`config.mk`:
```
export PLATFORM = ihp-sg13g2
export DESIGN_NAME = jleugeri_button_conditioner
export DESIGN_NICKNAME = d
export VERILOG_FILES = /design/src/rtl/jleugeri_button_conditioner.sv
export SDC_FILE = /design/constraint.sdc
export NUM_CORES = 1
export LEC_CHECK = 0
export BUFFER_PORTS_ARGS = -buffer_cell sg13g2_buf_2
export CELL_PAD_IN_SITES_DETAIL_PLACEMENT = 0
export CELL_PAD_IN_SITES_GLOBAL_PLACEMENT = 1
export CORE_UTILIZATION = 40
export DETAILED_ROUTE_END_ITERATION = 16
export PLACE_DENSITY_LB_ADDON = 0.1
export SETUP_SLACK_MARGIN = 0.05
export SLEW_MARGIN = 20
export SYNTH_ARGS = -nofsm -noshare
export SYNTH_HDL_FRONTEND = slang
export SYNTH_SLANG_ARGS = --single-unit
```
`constraint.sdc`:
```
create_clock -name clk -period 1.2 [get_ports clk]
set_clock_uncertainty 0.1 [all_clocks]
set_input_delay 0.06 -clock clk [delete_from_list [all_inputs] [get_ports clk]]
set_output_delay 0.06 -clock clk [all_outputs]
set_load 0.02 [all_outputs]
```
`src/rtl/jleugeri_button_conditioner.sv`:
```
// jleugeri_button_conditioner: per-channel synchronizer, debouncer and press/release/long-press pulse generator
//
// Ports:
//   clk          system clock, all state on the rising edge
//   rst_n        asynchronous active-low reset
//   ena          block enable; while low, counters held at 0, level held, pulses 0
//   btn_raw      raw asynchronous button pins (active-high)
//   btn_level    debounced registered level
//   btn_press    one-cycle pulse on accepted 0->1
//   btn_release  one-cycle pulse on accepted 1->0
//   btn_long     one-cycle pulse when a held press reaches LONG_PRESS_CYCLES
//
// Optional feature: define BUTTON_LONG_PRESS_EN to build the hold counters;
// otherwise btn_long is tied to 0.
module jleugeri_button_conditioner #(
    parameter int N_BUTTONS         = 4,
    parameter int DEBOUNCE_CYCLES   = 1000,
    parameter int LONG_PRESS_CYCLES = 50000
) (
    input  logic                 clk,
    input  logic                 rst_n,
    input  logic                 ena,
    input  logic [N_BUTTONS-1:0] btn_raw,
    output logic [N_BUTTONS-1:0] btn_level,
    output logic [N_BUTTONS-1:0] btn_press,
    output logic [N_BUTTONS-1:0] btn_release,
    output logic [N_BUTTONS-1:0] btn_long
);
    localparam int DW = $clog2(DEBOUNCE_CYCLES);
    localparam logic [DW-1:0] DB_MAX = DW'(DEBOUNCE_CYCLES - 1);
`ifdef BUTTON_LONG_PRESS_EN
    localparam int LW = $clog2(LONG_PRESS_CYCLES);
    localparam logic [LW-1:0] LP_MAX = LW'(LONG_PRESS_CYCLES - 1);
`endif

    logic [N_BUTTONS-1:0] r_sync1, r_sync2;

    // Synchronizers run regardless of ena so the level is fresh when re-enabled.
    always_ff @(posedge clk or negedge rst_n) begin
        if (!rst_n) begin
            r_sync1 <= '0;
            r_sync2 <= '0;
        end else begin
            r_sync1 <= btn_raw;
            r_sync2 <= r_sync1;
        end
    end

    for (genvar g = 0; g < N_BUTTONS; g++) begin : g_ch
        logic [DW-1:0] r_db_cnt;
        logic          r_level, r_press, r_release;
        logic          w_mismatch, w_toggle;

        assign w_mismatch = ena && (r_sync2[g] != r_level);
        // The D-th consecutive mismatching cycle accepts the new level.
        assign w_toggle   = w_mismatch && (r_db_cnt == DB_MAX);

        always_ff @(posedge clk or negedge rst_n) begin
            if (!rst_n) begin
                r_db_cnt  <= '0;
                r_level   <= 1'b0;
                r_press   <= 1'b0;
                r_release <= 1'b0;
            end else begin
                r_db_cnt  <= (w_mismatch && !w_toggle) ? r_db_cnt + 1'b1 : '0;
                r_level   <= r_level ^ w_toggle;
                r_press   <= w_toggle && !r_level;
                r_release <= w_toggle && r_level;
            end
        end

        assign btn_level[g]   = r_level;
        assign btn_press[g]   = r_press;
        assign btn_release[g] = r_release;

`ifdef BUTTON_LONG_PRESS_EN
        logic [LW-1:0] r_hold_cnt;
        logic          r_long, r_long_done;
        logic          w_hold;

        assign w_hold = ena && r_level;

        // Counter saturates at LP_MAX; r_long_done blocks repeat pulses until release.
        always_ff @(posedge clk or negedge rst_n) begin
            if (!rst_n) begin
                r_hold_cnt  <= '0;
                r_long      <= 1'b0;
                r_long_done <= 1'b0;
            end else begin
                r_hold_cnt  <= !w_hold ? '0 : (r_hold_cnt == LP_MAX) ? r_hold_cnt : r_hold_cnt + 1'b1;
                r_long      <= w_hold && (r_hold_cnt == LP_MAX) && !r_long_done;
                r_long_done <= w_hold && (r_long_done || (r_hold_cnt == LP_MAX));
            end
        end

        assign btn_long[g] = r_long;
`else
        assign btn_long[g] = 1'b0;
`endif
    end
endmodule
```
`ihp-sg13g2_excerpts/config.mk`:
```
# From ihp-sg13g2/config.mk (excerpt)
# A value set with ?= is a default, which the design's own settings replace.
export DONT_USE_CELLS += \
sg13g2_lgcp_1 \
sg13g2_sighold \
sg13g2_slgcp_1 \
sg13g2_dfrbp_2
export IO_PLACER_V ?= Metal2
export IO_PLACER_H ?= Metal3
export MIN_ROUTING_LAYER    ?= Metal2
export MAX_ROUTING_LAYER    ?= Metal5
```
`ihp-sg13g2_excerpts/tech.lef`:
```
# From ihp-sg13g2/lef/sg13g2_tech.lef (excerpt)
LAYER Metal1
  TYPE ROUTING ;
  DIRECTION HORIZONTAL ;
  PITCH 0.42 ;
  WIDTH 0.16 ;
END Metal1
LAYER Metal2
  TYPE ROUTING ;
  DIRECTION VERTICAL ;
  PITCH 0.48 ;
  WIDTH 0.20 ;
END Metal2
LAYER Metal3
  TYPE ROUTING ;
  DIRECTION HORIZONTAL ;
  PITCH 0.42 ;
  WIDTH 0.20 ;
END Metal3
LAYER Metal4
  TYPE ROUTING ;
  DIRECTION VERTICAL ;
  PITCH 0.48 ;
  WIDTH 0.20 ;
END Metal4
LAYER Metal5
  TYPE ROUTING ;
  DIRECTION HORIZONTAL ;
  PITCH 0.42 ;
  WIDTH 0.20 ;
END Metal5
# From ihp-sg13g2/lef/sg13g2_stdcell.lef (excerpt)
SITE CoreSite
  CLASS CORE ;
  SIZE 0.48 BY 3.78 ;
END CoreSite
```
`ihp-sg13g2_excerpts/setRC.tcl`:
```
# From ihp-sg13g2/setRC.tcl (excerpt)
# kohm/um and pF/um, for estimates until the routed wires are extracted.
set_layer_rc -layer Metal2 -resistance 2.53519E-03 -capacitance 1.69121E-04
set_layer_rc -layer Metal3 -resistance 1.54329E-03 -capacitance 1.82832E-04
set_layer_rc -layer Metal4 -resistance 6.31424E-04 -capacitance 1.66454E-04
set_layer_rc -layer Metal5 -resistance 6.84051E-04 -capacitance 8.57431E-05
set_wire_rc -signal -resistance 2.07259E-03 -capacitance 1.73072E-04
set_wire_rc -clock -resistance 2.48603E-03 -capacitance 1.44812E-04
```
`ihp-sg13g2_excerpts/cells.lib`:
```
/* An excerpt, not the whole library; the values are those that the flow read. It holds, for a
   selection of cell families, the type with the most total area after synthesis of the first run.
   It also covers part of the worst setup path after synthesis of the first run. Some of that path's
   arcs have their delay table, with only the index points near the path's slews and loads. Of an
   arc's conditions, only those that set its delay on the path are kept. Further tables are
   examples, with their first few index points only. Other cells, attributes and tables are omitted.
   */
/* ihp-sg13g2/lib/sg13g2_stdcell_typ_1p20V_25C.lib */
library (sg13g2_stdcell_typ_1p20V_25C) {
  delay_model : table_lookup;
  capacitive_load_unit (1,pf);
  leakage_power_unit : "1pW";
  time_unit : "1ns";
  voltage_unit : "1V";
  input_threshold_pct_fall : 50;
  input_threshold_pct_rise : 50;
  nom_temperature : 25;
  nom_voltage : 1.2;
  output_threshold_pct_fall : 50;
  output_threshold_pct_rise : 50;
  slew_lower_threshold_pct_fall : 20;
  slew_lower_threshold_pct_rise : 20;
  slew_upper_threshold_pct_fall : 80;
  slew_upper_threshold_pct_rise : 80;
  operating_conditions (sg13g2_stdcell_typ_1p20V_25C) {
    process : 1;
    temperature : 25;
    voltage : 1.2;
  }
  power_lut_template (POWER_7x7ds1) {
    variable_1 : input_transition_time;
    variable_2 : total_output_net_capacitance;
  }
  lu_table_template (TIMING_DELAY_7x7ds1) {
    variable_1 : input_net_transition;
    variable_2 : total_output_net_capacitance;
  }
  power_lut_template (passive_POWER_7x1ds1) {
    variable_1 : input_transition_time;
  }
  cell (sg13g2_buf_1) {
    area : 7.2576;
    cell_leakage_power : 110.317;
    pin (X) {
      direction : "output";
      function : "A";
    }
    pin (A) {
      direction : "input";
      capacitance : 0.00226339;
    }
  }
  cell (sg13g2_buf_8) {
    area : 23.5872;
    pin (X) {
      direction : "output";
      function : "A";
      timing () {
        related_pin : "A";
        timing_sense : positive_unate;
        timing_type : combinational;
        cell_rise (TIMING_DELAY_7x7ds1) {
          index_1 ("0.0186, 0.0966");
          index_2 ("0.001, 0.1872");
          values ( \
            "0.0558704, 0.128711", \
            "0.0936785, 0.167695" \
          );
        }
      }
    }
    pin (A) {
      direction : "input";
      capacitance : 0.00856578;
    }
  }
  cell (sg13g2_dfrbpq_1) {
    area : 48.9888;
    cell_leakage_power : 510.516;
    pin (Q) {
      direction : "output";
      function : "IQ";
      timing () {
        related_pin : "CLK";
        timing_sense : non_unate;
        timing_type : rising_edge;
        cell_rise (TIMING_DELAY_7x7ds1) {
          index_1 ("0.0186, 0.0966");
          index_2 ("0.001, 0.0234");
          values ( \
            "0.156312, 0.221556", \
            "0.193883, 0.259702" \
          );
        }
      }
    }
    pin (CLK) {
      direction : "input";
      capacitance : 0.00276968;
      internal_power () {
        rise_power (passive_POWER_7x1ds1) {
          index_1 ("0.0186, 0.0966");
          values ( \
            "0.0110468, 0.0106605" \
          );
        }
      }
    }
    pin (D) {
      direction : "input";
      capacitance : 0.00141962;
    }
    pin (RESET_B) {
      direction : "input";
      capacitance : 0.00508666;
    }
    ff (IQ,IQN) {
      clear : "RESET_B'";
      clocked_on : "CLK";
      next_state : "D";
    }
  }
  cell (sg13g2_nand4_1) {
    area : 10.8864;
    pin (Y) {
      direction : "output";
      function : "!(A*B*C*D)";
      timing () {
        related_pin : "A";
        timing_sense : negative_unate;
        timing_type : combinational;
        cell_fall (TIMING_DELAY_7x7ds1) {
          index_1 ("0.0186, 0.0966");
          index_2 ("0.001, 0.0234");
          values ( \
            "0.0571422, 0.23621", \
            "0.0832838, 0.269501" \
          );
        }
      }
    }
    pin (A) {
      direction : "input";
      capacitance : 0.00287103;
    }
    pin (B) {
      direction : "input";
      capacitance : 0.00301034;
    }
    pin (C) {
      direction : "input";
      capacitance : 0.00302907;
    }
    pin (D) {
      direction : "input";
      capacitance : 0.00299934;
    }
  }
  cell (sg13g2_nor2_1) {
    area : 7.2576;
    cell_leakage_power : 82.9235;
    pin (Y) {
      direction : "output";
      function : "!(A+B)";
      internal_power () {
        related_pin : "B";
        rise_power (POWER_7x7ds1) {
          index_1 ("0.0186, 0.0966");
          index_2 ("0.001, 0.0234, 0.039");
          values ( \
            "0.00214703, 0.00254861, 0.00255102", \
            "0.00206685, 0.00230515, 0.00233929" \
          );
        }
      }
    }
    pin (A) {
      direction : "input";
      capacitance : 0.00304068;
    }
    pin (B) {
      direction : "input";
      capacitance : 0.00291906;
    }
  }
  cell (sg13g2_nor2_2) {
    area : 10.8864;
    pin (Y) {
      direction : "output";
      function : "!(A+B)";
      timing () {
        related_pin : "B";
        timing_sense : negative_unate;
        timing_type : combinational;
        cell_rise (TIMING_DELAY_7x7ds1) {
          index_1 ("0.174, 0.3294, 0.6408");
          index_2 ("0.001, 0.0234");
          values ( \
            "0.062146, 0.161613", \
            "0.0767924, 0.204997", \
            "0.0960221, 0.26652" \
          );
        }
      }
    }
    pin (A) {
      direction : "input";
      capacitance : 0.00580332;
    }
    pin (B) {
      direction : "input";
      capacitance : 0.00560432;
    }
  }
  cell (sg13g2_xnor2_1) {
    area : 14.5152;
    cell_leakage_power : 194.767;
    pin (Y) {
      direction : "output";
      function : "!(A^B)";
    }
    pin (A) {
      direction : "input";
      capacitance : 0.00562179;
    }
    pin (B) {
      direction : "input";
      capacitance : 0.00508831;
    }
  }
  cell (sg13g2_xor2_1) {
    area : 14.5152;
    pin (X) {
      direction : "output";
      function : "(A^B)";
      timing () {
        related_pin : "B";
        timing_sense : positive_unate;
        timing_type : combinational;
        when : "!A";
        cell_rise (TIMING_DELAY_7x7ds1) {
          index_1 ("0.0186, 0.0966");
          index_2 ("0.001, 0.0234, 0.039");
          values ( \
            "0.0748588, 0.203347, 0.292217", \
            "0.106176, 0.236836, 0.326459" \
          );
        }
      }
    }
    pin (A) {
      direction : "input";
      capacitance : 0.00574527;
    }
    pin (B) {
      direction : "input";
      capacitance : 0.00513561;
    }
  }
}
```
# Yosys cells after proc, flatten, opt, wreduce, memory -nomap -nowiden
# Cells that the tools add are included.
# Widths: inputs -> output; s select.
[word_totals]
output_inout_bits = 16
elab_cells = 66
mem_bits_rw = 0
inputBits = 7
romBits = 0
n_memories = 0
register_bits = 60
latchBits = 0
[op_classes]
reduce_logical = 28
eq_ne = 8
shifts = 0
n_bitwise = 4
magnitude_cmp = 0
mul = 0
div = 0
mux = 4
add_sub_neg = 4
[ops]
columns = ["operator", "count"]
rows = [
  ["$add 10x1->10 const B", 4],
  ["$eq 10x10->1 const B", 4],
  ["$mux 10", 4],
  ["$logic_and 1x1->1", 20],
  ["$logic_not 1->1", 8],
  ["$ne 1x1->1", 4],
  ["$xor 1x1->1", 4],
]

# Longest topological paths before layout
# Gate-level depths: netlist of the first run.
[depth]
ltp_word = 6
ltp_mapped = 6
mapped_depth_nobuf = 4

# Worst setup path before layout of the first run
# Ideal clock, no wire load.
[synth_timing]
kind = "reg2reg"
from = "reg g_ch[0].r_db_cnt[0]"
to = "reg g_ch[0].r_level"
setup_time_ps = 124
synth_period_minus_slack_ps = 994
path_slack_ps = 206
path_buffers = 1
t_arrival_ps = 770
stages_incl_launch_ff = 6
t_required_ps = 976
path_cell_list = "dfrbpq_1 -> and3_1 -> buf_8 -> nand4_1 -> nor2_2 -> xor2_1"
[synth_via]
elab_chain_len = 3
[synth_lines]
columns = ["item", "line", "source"]
rows = [
  ["from (decl)", "50", "logic [DW-1:0] r_db_cnt;"],
  ["from (signal assigned)", "65", "r_db_cnt <= (w_mismatch && !w_toggle) ? r_db_cnt + 1'b1 : '0;"],
  ["$eq 10x10->1", "56", "assign w_toggle = w_mismatch && (r_db_cnt == DB_MAX);"],
  ["$logic_and 1x1->1", "56", ""],
  ["$xor 1x1->1", "66", "r_level <= r_level ^ w_toggle;"],
  ["to (signal assigned)", "66", ""],
  ["to (decl)", "51", "logic r_level, r_press, r_release;"],
]
# No other way between the ends.

# Worst setup path after layout of the first run
# Same ends and word-level chain as after synthesis.

# Cells and area after synthesis of the first run, for the excerpt's cell types
[synth_cell_usage]
columns = ["lib_cell", "count", "total_area_um2"]
rows = [
  ["dfrbpq_1", 60, 2939.3],
  ["nor2_1", 50, 362.9],
  ["xnor2_1", 22, 319.3],
  ["xor2_1", 22, 319.3],
  ["buf_1", 17, 123.4],
  ["nand4_1", 8, 87.1],
  ["buf_8", 1, 23.6],
  ["nor2_2", 1, 10.9],
  ["types not in the excerpt (16)", 65, 569.7],
  ["all cells", 246, 4755.5],
]

# Slew, load and delay along the worst setup path after synthesis of the first run
# Ideal clock, no wire load.
[synth_path_start]
kind = "reg2reg"
launch_clk_at_ns = 0.0000
[synth_arcs]
columns = ["lib_cell", "arc", "edge_in_out", "input_slew_ns", "fanout", "load_cap_pF", "arc_delay_ns", "t_out_ns"]
rows = [
  ["dfrbpq_1", "CLK->Q", "rise->rise", 0.0000, 4, 0.0138, 0.1845, 0.1845],
  ["and3_1", "B->X", "rise->rise", 0.0662, 1, 0.0087, 0.1439, 0.3284],
  ["buf_8", "A->X", "rise->rise", 0.0543, 8, 0.0263, 0.0831, 0.4116],
  ["nand4_1", "A->Y", "rise->fall", 0.0282, 3, 0.0138, 0.1632, 0.5748],
  ["nor2_2", "B->Y", "fall->rise", 0.1850, 2, 0.0078, 0.0940, 0.6688],
  ["xor2_1", "B->X", "rise->rise", 0.0777, 1, 0.0014, 0.1010, 0.7698],
]
[synth_path_end]
t_arrival_ns = 0.7698
t_required_ns = 0.9762
path_slack_ns = 0.2064

==> run summary, run 1 <==
main flop type after synthesis: dfrbpq_1
Clk Latency, worst-skew pair: 330 ps
sequential fraction of design power: 62.2%
Psw: 0.622 mW
num rows: 28
grt ovf: 0
synth top area cells: dfrbpq_1 62%, nor2_1 7.6%, xnor2_1 6.7%
Int Pwr: 3.77 mW
combinational power share: 2.1%
CP startpoint: g_ch[0].r_db_cnt[0]
clock buffer depth: 2
cell taking the most area after synthesis: dfrbpq_1
P&R area growth vs syn: 14.5%
P_leak: 402 nW
outcome: finished, violations left
r2r endpoint: g_ch[0].r_level
Post-Syn Instances: 246
final core occ: 47.4%
Simple-Gate Fraction of Synth Area: 20.0%
Critical Path RT: 1310 ps
Starting Density: 41.4%
synthesized area per cell: 19.3 sq um
Pwr Total: 4.39 mW
Final Wtd Congestion: 0.474
Slew Viols, Final: 0
# DRC: 0
sequential-to-total area share from yosys stat: 61.8%
Ys Warns: 1
Setup crit end kind: flop
WL final: 5980 um
ratio of cells with drive above 1 in the final layout: 15.8%
first-pass GRT wire length: 10,200 um
via count: 1,600
die footprint: 0.0207 sq mm
largest net degree at the start of global routing: 17
critical path startpoint category: flop
Clk pwr share: 35.7%
Crit Path Max Fanout: 8
Crit Path Category: flop to flop
xor/xnor share of the synthesized area: 13.4%
chip width: 144 um
DP Area: 0.00490 sq mm
Reg-to-Reg Start: g_ch[0].r_db_cnt[0]
top cell type's share of synthesized area: 61.8%
Clock transition at path regs: 30 ps
setup TNS: 0 ps
num tapcells: 0
Metal4 Routed Length: 24 um
RSZ-0062 raised after global routing: yes
final hold violations: 0
final setup fails: 0
CTS Buf Count: 17
final worst setup slack: 129 ps
filler instances: 675
CTS tree: done
Arrival @ worst endpoint: 1180 ps
Vias/cell: 5.48
relative slew slack: 91.9%
total clock sinks: 60
worst-path cell chain: and3_1, nand4_1, buf_4, nor2_2, xor2_1
type of the tightest min-delay check: input port to flop
Wirelength per Cell: 20.5 um
hpwl dp: 4270 um
worst setup path end: g_ch[0].r_level
Routed Metal2 length: 3000 um
vias in the first global route: 1,743
max-fanout violation count: 1
Yosys cell types: 24
H-Tree Depth: 4
crit-path max cell delay: 230 ps
Metal3 wire length: 2960 um
antenna-violating nets left: 0
Critical Path Slowest Stage Cell: and3_1
drt first pass iters: 4
R2R setup slack: 130 ps
number of synthesized register bits: 60
mux contribution to synthesized area: 0%
Sw Ratio: 14.2%
power density cells: 807 mW/mm^2
count leader, synth: dfrbpq_1
R2R cell count: 5
Peak Freq: 934 MHz
initial antenna violation count: 0
Initial DRC Count: 57
dpl ws: 110 ps
Final min period: 1070 ps
Die Span Y: 144 um
maxcap violations: 0
synth cell count leaders: 60 x dfrbpq_1, 50 x nor2_1, 22 x xnor2_1, 22 x xor2_1
post-route insts no fill: 292
slew at the pin closest to its max-slew limit: 202 ps
Post-Syn Area: 0.00476 sq mm
complex-gate fraction of the synthesized area: 0.267%
diodes inserted: 0
dpl cells: 264
fin crit share: 89.2%
main combinational cell family by area after synthesis: simple AND/OR/NAND/NOR gates
total global-route track usage: 4.53%
IO Port Bufs: 18
fin area: 0.00545 sq mm
Worst IR Drop VDD: 4.35 mV
failing checks: max-fanout violations
CTS Root Cell: buf_4
core area: 0.0115 sq mm
IO Count: 23
Worst Hold Margin: 89.6 ps
Nets: 297
==> cell usage in the layout, fill, tap and decap left out, types with 2 or more instances in the layout <==
master / count
buf_4: 2
and2_1: 4
nand2_1: 16
nor3_1: 10
and3_1: 2
nor4_1: 2
dfrbpq_1: 60
and4_1: 2
inv_1: 11
dlygate4sd3_1: 6
nand3_1: 8
buf_1: 12
buf_2: 23
tielo: 4
nand4_1: 8
xnor2_1: 22
nand2b_1: 4
nor2_1: 50
xor2_1: 22
buf_8: 16
==> metal layers <==
layer	share of wire, %	GRT usage [%]
Metal5	0	0
Metal4	0.40	0
Metal3	49	8.14
Metal2	50	10.2
==> state kept, by name, indices dropped and copies added, names as in the netlist <==
| name | cells |
|---|---|
| g_ch.r_db_cnt | 40 |
| g_ch.r_level | 4 |
| g_ch.r_press | 4 |
| g_ch.r_release | 4 |
| r_sync1 | 4 |
| r_sync2 | 4 |
==> area by class of cell <==
class	count	area, sq um	share of cell area (%)
Clock inverter	4	21.8	0.400
Inverter	7	38.1	0.700
Tie cell	4	29.0	0.533
Clock buffer	17	392	7.20
Sequential cell	60	2940	54.0
Timing Repair Buffer	42	408	7.50
Multi-Input combinational cell	158	1620	29.7
==> timing repair <==
item / CTS / global route
resized for setup: 0 / 3
endpoints found under the setup margin: 0 / 22
setup buffers: 0 / 1
hold buffers: 6 / 0
hold endpoints to repair: 35 / 0
==> how the worst min path moves through the flow <==
stage                from          to  slack (ps)  depth (start not counted)
3_5_place_dp   btn_raw[1]  r_sync1[1]          50                          1
2_1_floorplan  btn_raw[0]  r_sync1[0]          -8                          0
6_report       btn_raw[3]  r_sync1[3]          90                          2
5_1_grt        btn_raw[3]  r_sync1[3]          60                          2
3_3_place_gp   btn_raw[2]  r_sync1[2]          50                          1
4_1_cts        btn_raw[3]  r_sync1[3]          70                          2
==> kinds of logic after synthesis <==
group | after synthesis
compound gates | 1
other cells | 1
flops | 60
buf+inv | 27
simple gates | 113
xor+xnor | 44
==> worst max-delay path: cells and delay by family (launching register included) <==
kind | cells | cell delay (ps)
and+or+nand+nor | 3 | 430
DFF | 1 | 210
xor gates and xnor gates | 1 | 100
buffers and inverters | 1 | 110
==> power by group through the flow <==
stage,clock network (mW),registers (mW),logic [mW]
floorplan,0,2.76,0.0335
global placement,0,2.76,0.0812
detailed placement,0,2.76,0.0812
CTS,1.61,2.73,0.0932
global route,1.71,2.73,0.104
finish,1.57,2.73,0.0913
Note: power is estimated with default switching activity, not from simulation.
==> run 2: changes to the inputs <==
--- a/config.mk
+++ b/config.mk
@@ -6,9 +6,10 @@
 export NUM_CORES = 1
 export LEC_CHECK = 0
 export BUFFER_PORTS_ARGS = -buffer_cell sg13g2_buf_2
+export CAP_MARGIN = 20
 export CELL_PAD_IN_SITES_DETAIL_PLACEMENT = 0
 export CELL_PAD_IN_SITES_GLOBAL_PLACEMENT = 1
-export CORE_UTILIZATION = 40
+export CORE_UTILIZATION = 48
 export DETAILED_ROUTE_END_ITERATION = 16
 export PLACE_DENSITY_LB_ADDON = 0.1
 export SETUP_SLACK_MARGIN = 0.05
==> run 2 against run 1 <==
The run still ends with max-fanout violations unresolved. Worst setup slack got worse by 7.1 ps. Clock power about the same. Sequential cell count did not move. First-iteration DRC count down 16%. Largest power group unchanged. Highest routed layer unchanged.
==> run summary, run 2 (synthesized netlist as in run 1, its figures left out) <==
outcome: finished, violations left
failing checks: max-fanout violations
leading cell type in the layout, fill and taps excluded: dfrbpq_1
Clock transition at path regs: 30 ps
slew at the pin closest to its max-slew limit: 208 ps
core area: 0.00934 sq mm
hpwl dp: 4060 um
first-pass GRT wire length: 9850 um
via count: 1,608
die footprint: 0.0181 sq mm
final hold violations: 0
CP startpoint: g_ch[0].r_db_cnt[0]
grt ovf: 0
Vias/cell: 5.43
diodes inserted: 0
type of the tightest min-delay check: input port to flop
hold_sp: btn_raw[2]
Worst IR Drop VDD: 8.09 mV
CTS tree: done
Die Span Y: 135 um
Final min period: 1080 ps
maxcap violations: 0
CTS Buf Count: 17
Crit Path Max Fanout: 8
num rows: 25
antenna-violating nets left: 0
Final Wtd Congestion: 0.470
CTS Root Cell: buf_4
# DRC: 0
WL final: 5860 um
Reg-to-Reg Start: g_ch[0].r_db_cnt[0]
Critical Path RT: 1310 ps
Largest register FFs: 40
Peak Freq: 928 MHz
Clk Latency, worst-skew pair: 330 ps
Setup crit end kind: flop
max-fanout violation count: 1
chip width: 135 um
num tapcells: 0
relative slew slack: 91.7%
final setup fails: 0
IO Count: 23
RSZ-0062 raised after global routing: yes
setup TNS: 0 ps
clock buffer depth: 2
fin crit share: 89.8%
vias in the first global route: 1,741
Wirelength per Cell: 19.8 um
largest net degree at the start of global routing: 17
ratio of cells with drive above 1 in the final layout: 15.2%
drt first pass iters: 4
IO Port Bufs: 18
critical path startpoint category: flop
power density cells: 800 mW/mm^2
Starting Density: 50.9%
total global-route track usage: 5.06%
Nets: 301
P_leak: 271 nW
Slew Viols, Final: 0
most frequent cells in the layout: 60 x dfrbpq_1, 50 x nor2_1, 22 x xor2_1, 22 x xnor2_1, 20 x buf_1
total clock sinks: 60
P&R area growth vs syn: 15.4%
Initial DRC Count: 48
Arrival @ worst endpoint: 1180 ps
Pwr Total: 4.39 mW
initial antenna violation count: 0
Crit Path Category: flop to flop
H-Tree Depth: 4
Top reg by flops: g_ch.r_db_cnt
run 2: final cells by class:
cell class	count	area (sq um)
fillers	476	3860
flip-flops and latches	60	2940
multi-input cells	158	1640
repair buffers	46	430
clock buffers	17	392
inverters	7	38.1
tie cells	4	29.0
clock inverters	4	21.8
run 2: repair_timing:
action,in CTS,in global routing
setup buffers,0,2
gates resized for setup,0,6
hold endpoints to repair,35,0
setup endpoints to repair,0,20
hold buffers,6,0
run 2: critical path, cell delays in order (launching register included):
cell and delay, ps:
dfrbpq_1 220, and3_2 210, nand4_1 220, nor2_2 100, xor2_1 110
run 2: report_power, final:
part | internal [mW] | switching (mW)
combinational | 0.0388 | 0.0541
sequential | 2.72 | 0.0112
clock | 1.01 | 0.554
total | 3.77 | 0.619
run 2: final timing paths:
path,cells past startpoint,endpoint,slack (ps)
max,4,g_ch[0].r_level,120
min,2,r_sync1[2],90
max reg2reg,4,g_ch[0].r_level,120
max in group asynchronous,4,g_ch[1].r_db_cnt[2],450
min reg2reg,0,r_sync2[3],90
min in group asynchronous,3,g_ch[1].r_press,280
run 2: per-layer routing:
| layer | up-vias | global-route usage [%] | wire (um) |
|---|---|---|---|
| Metal1 | 918 | - | - |
| Metal2 | 688 | 12.7 | 3300 |
| Metal3 | 2 | 8.08 | 2550 |
| Metal4 | 0 | 0 | 11 |
| Metal5 | - | 0 | 0 |
run 2: per-stage QoR:
step           hold WS [ps]  util [%]  setup slack (ps)  cell area [sq um]  std cells
2_1_floorplan         -7.77         -               206               4780        249
4_1_cts                79.0      58.2              89.9               5440        294
3_5_place_dp           51.0      52.7               105               4920        267
6_report               91.2      58.7               122               5490        296
5_1_grt                65.2      58.7              31.5               5490        296
3_3_place_gp           51.1      52.7               136               4920        267
==> run 3: changes to the inputs <==
--- a/config.mk
+++ b/config.mk
@@ -9,11 +9,10 @@
 export CAP_MARGIN = 20
 export CELL_PAD_IN_SITES_DETAIL_PLACEMENT = 0
 export CELL_PAD_IN_SITES_GLOBAL_PLACEMENT = 1
-export CORE_UTILIZATION = 48
+export CORE_UTILIZATION = 52
 export DETAILED_ROUTE_END_ITERATION = 16
 export PLACE_DENSITY_LB_ADDON = 0.1
 export SETUP_SLACK_MARGIN = 0.05
-export SLEW_MARGIN = 20
 export SYNTH_ARGS = -nofsm -noshare
 export SYNTH_HDL_FRONTEND = slang
 export SYNTH_SLANG_ARGS = --single-unit
==> constraint.sdc (replaced) <==
create_clock -name clk -period 1.3 [get_ports clk]
set_clock_uncertainty 0.1 [all_clocks]
set_input_delay 0.065 -clock clk [delete_from_list [all_inputs] [get_ports clk]]
set_output_delay 0.065 -clock clk [all_outputs]
set_load 0.02 [all_outputs]
==> run 3 against run 2 <==
The flow still finishes with violations (max-fanout violations). Maximum frequency is 2.8% lower. Via count fell by 3.4%. Sequential share of layout area grew 1.2 points. Clock-buffer cell count stayed put. Sequential power fell by 7.7%. Non-clock buffer count decreased by 10. Global-route usage increased by 0.092 points. Power down 8.3%. Utilization rose by 3.6 points. Critical endpoint unchanged.
==> run summary, run 3 (synthesized netlist as in run 1, its figures left out) <==
sequential fraction of design power: 62.6%
R2R cell count: 4
via count: 1,554
DP Area: 0.00486 sq mm
chip width: 131 um
die footprint: 0.0171 sq mm
num rows: 24
final core occ: 62.3%
Slew Viols, Final: 0
Setup crit end kind: flop
Critical Path Slowest Stage Cell: and3_1
max-fanout violation count: 1
r2r endpoint: g_ch[0].r_level
first-pass GRT wire length: 9550 um
hold_sp: r_sync1[1]
vias in the first global route: 1,711
Crit Path Category: flop to flop
Reg-to-Reg Start: g_ch[0].r_db_cnt[0]
Clk Latency, worst-skew pair: 330 ps
critical path startpoint category: flop
WHS Path Cells: 0
total global-route track usage: 5.15%
multi-input logic area: 0.00160 sq mm
fin crit share: 85.3%
Critical Path RT: 1400 ps
drt first pass iters: 3
Top reg by flops: g_ch.r_db_cnt
Worst IR Drop VDD: 3.17 mV
total clock sinks: 60
CTS Root Cell: buf_4
IO Port Bufs: 18
hpwl dp: 4070 um
Peak Freq: 902 MHz
Post-CTS Resized: 0
Sw Ratio: 13.7%
leading cell type in the layout, fill and taps excluded: dfrbpq_1
Clock transition at path regs: 30 ps
RSZ-0062 raised after global routing: no
ratio of cells with drive above 1 in the final layout: 13.3%
Vias/cell: 5.43
crit-path max cell delay: 230 ps
CTS tree: done
most frequent cells in the layout: 60 x dfrbpq_1, 50 x nor2_1, 22 x xor2_1, 22 x xnor2_1, 19 x buf_2
dpl cells: 259
H-Tree Depth: 4
Int Pwr: 3.48 mW
# DRC: 0
Worst Hold Path EP: r_sync2[1]
P_leak: 235 nW
num tapcells: 0
worst-path cell chain: and3_1, nand4_1, nor2_2, xor2_1
Arrival @ worst endpoint: 1210 ps
setup TNS: 0 ps
Wirelength per Cell: 19.5 um
CTS Buf Count: 17
WL final: 5570 um
initial antenna violation count: 0
type of the tightest min-delay check: flop to flop
Largest register FFs: 40
Die Span Y: 131 um
Psw: 0.552 mW
grt ovf: 0
Pwr Total: 4.03 mW
diodes inserted: 0
filler instances: 412
fin area: 0.00537 sq mm
largest net degree at the start of global routing: 17
clock buffer depth: 2
post-route insts no fill: 286
failing checks: max-fanout violations
slew at the pin closest to its max-slew limit: 254 ps
relative slew slack: 89.9%
combinational power share: 2.0%
final hold violations: 0
R2R setup slack: 190 ps
P&R area growth vs syn: 12.9%
IO Count: 23
Nets: 291
maxcap violations: 0
Crit Path Max Fanout: 8
sequential cell area: 0.00294 sq mm
outcome: finished, violations left
Initial DRC Count: 82
Final Wtd Congestion: 0.487
core area: 0.00862 sq mm
antenna-violating nets left: 0
power density cells: 750 mW/mm^2
Clk pwr share: 35.4%
Final min period: 1110 ps
final setup fails: 0
Starting Density: 55.2%
run 3: area by class of cell:
class / count / area share [%]
clock inverters: 4 / 0.405
repair buffers: 36 / 6.52
multi-input cells: 158 / 29.8
clock buffers: 17 / 7.30
inverters: 7 / 0.709
flip-flops and latches: 60 / 54.7
tie cells: 4 / 0.541
run 3: how the worst max path moves through the flow:
stage,from,endpoint,slack (ps),cells after the start
floorplan,g_ch[0].r_db_cnt[0],g_ch[0].r_level,310,5
global placement,g_ch[1].r_db_cnt[5],g_ch[1].r_level,200,4
detailed placement,g_ch[0].r_db_cnt[0],g_ch[0].r_level,190,4
CTS,g_ch[0].r_db_cnt[0],g_ch[0].r_level,190,4
global route,g_ch[0].r_level,g_ch[0].r_db_cnt[8],110,4
finish,g_ch[0].r_db_cnt[0],g_ch[0].r_level,190,4
run 3: timing repair:
item | 4_1_cts | 5_1_grt
hold buffers | 6 | 0
setup endpoints to repair | 0 | 0
hold endpoints to repair | 27 | 0
setup buffers | 0 | 0
run 3: metrics by stage:
step	setup slack, ps	hold slack, ps
finish	191	92.6
global route	109	68.5
global placement	201	56.2
floorplan	306	-2.77
CTS	192	85.0
detailed placement	190	56.0
run 3: power by group through the flow:
stage / Combinational [mW] / Clock [mW] / Sequential [mW]
3_5_place_dp: 0.0685 / 0 / 2.55
5_1_grt: 0.0883 / 1.55 / 2.52
2_1_floorplan: 0.0309 / 0 / 2.55
4_1_cts: 0.0798 / 1.46 / 2.52
6_report: 0.0787 / 1.43 / 2.52
3_3_place_gp: 0.0688 / 0 / 2.55
run 3: worst max-delay path, delay by kind of cell (launching register included):
kind,cells,cell delay (ps)
flops,1,200
simple gates,3,570
xor+xnor,1,120
run 3: per-layer routing:
metal   up-vias  wire (um)  track usage, %  share of wire (%)
Metal5        -          0               0                  0
Metal2      653       2890            11.8                 52
Metal3        2       2660            9.06                 48
Metal4        0         21               0               0.38
Metal1      899          -               -                  -
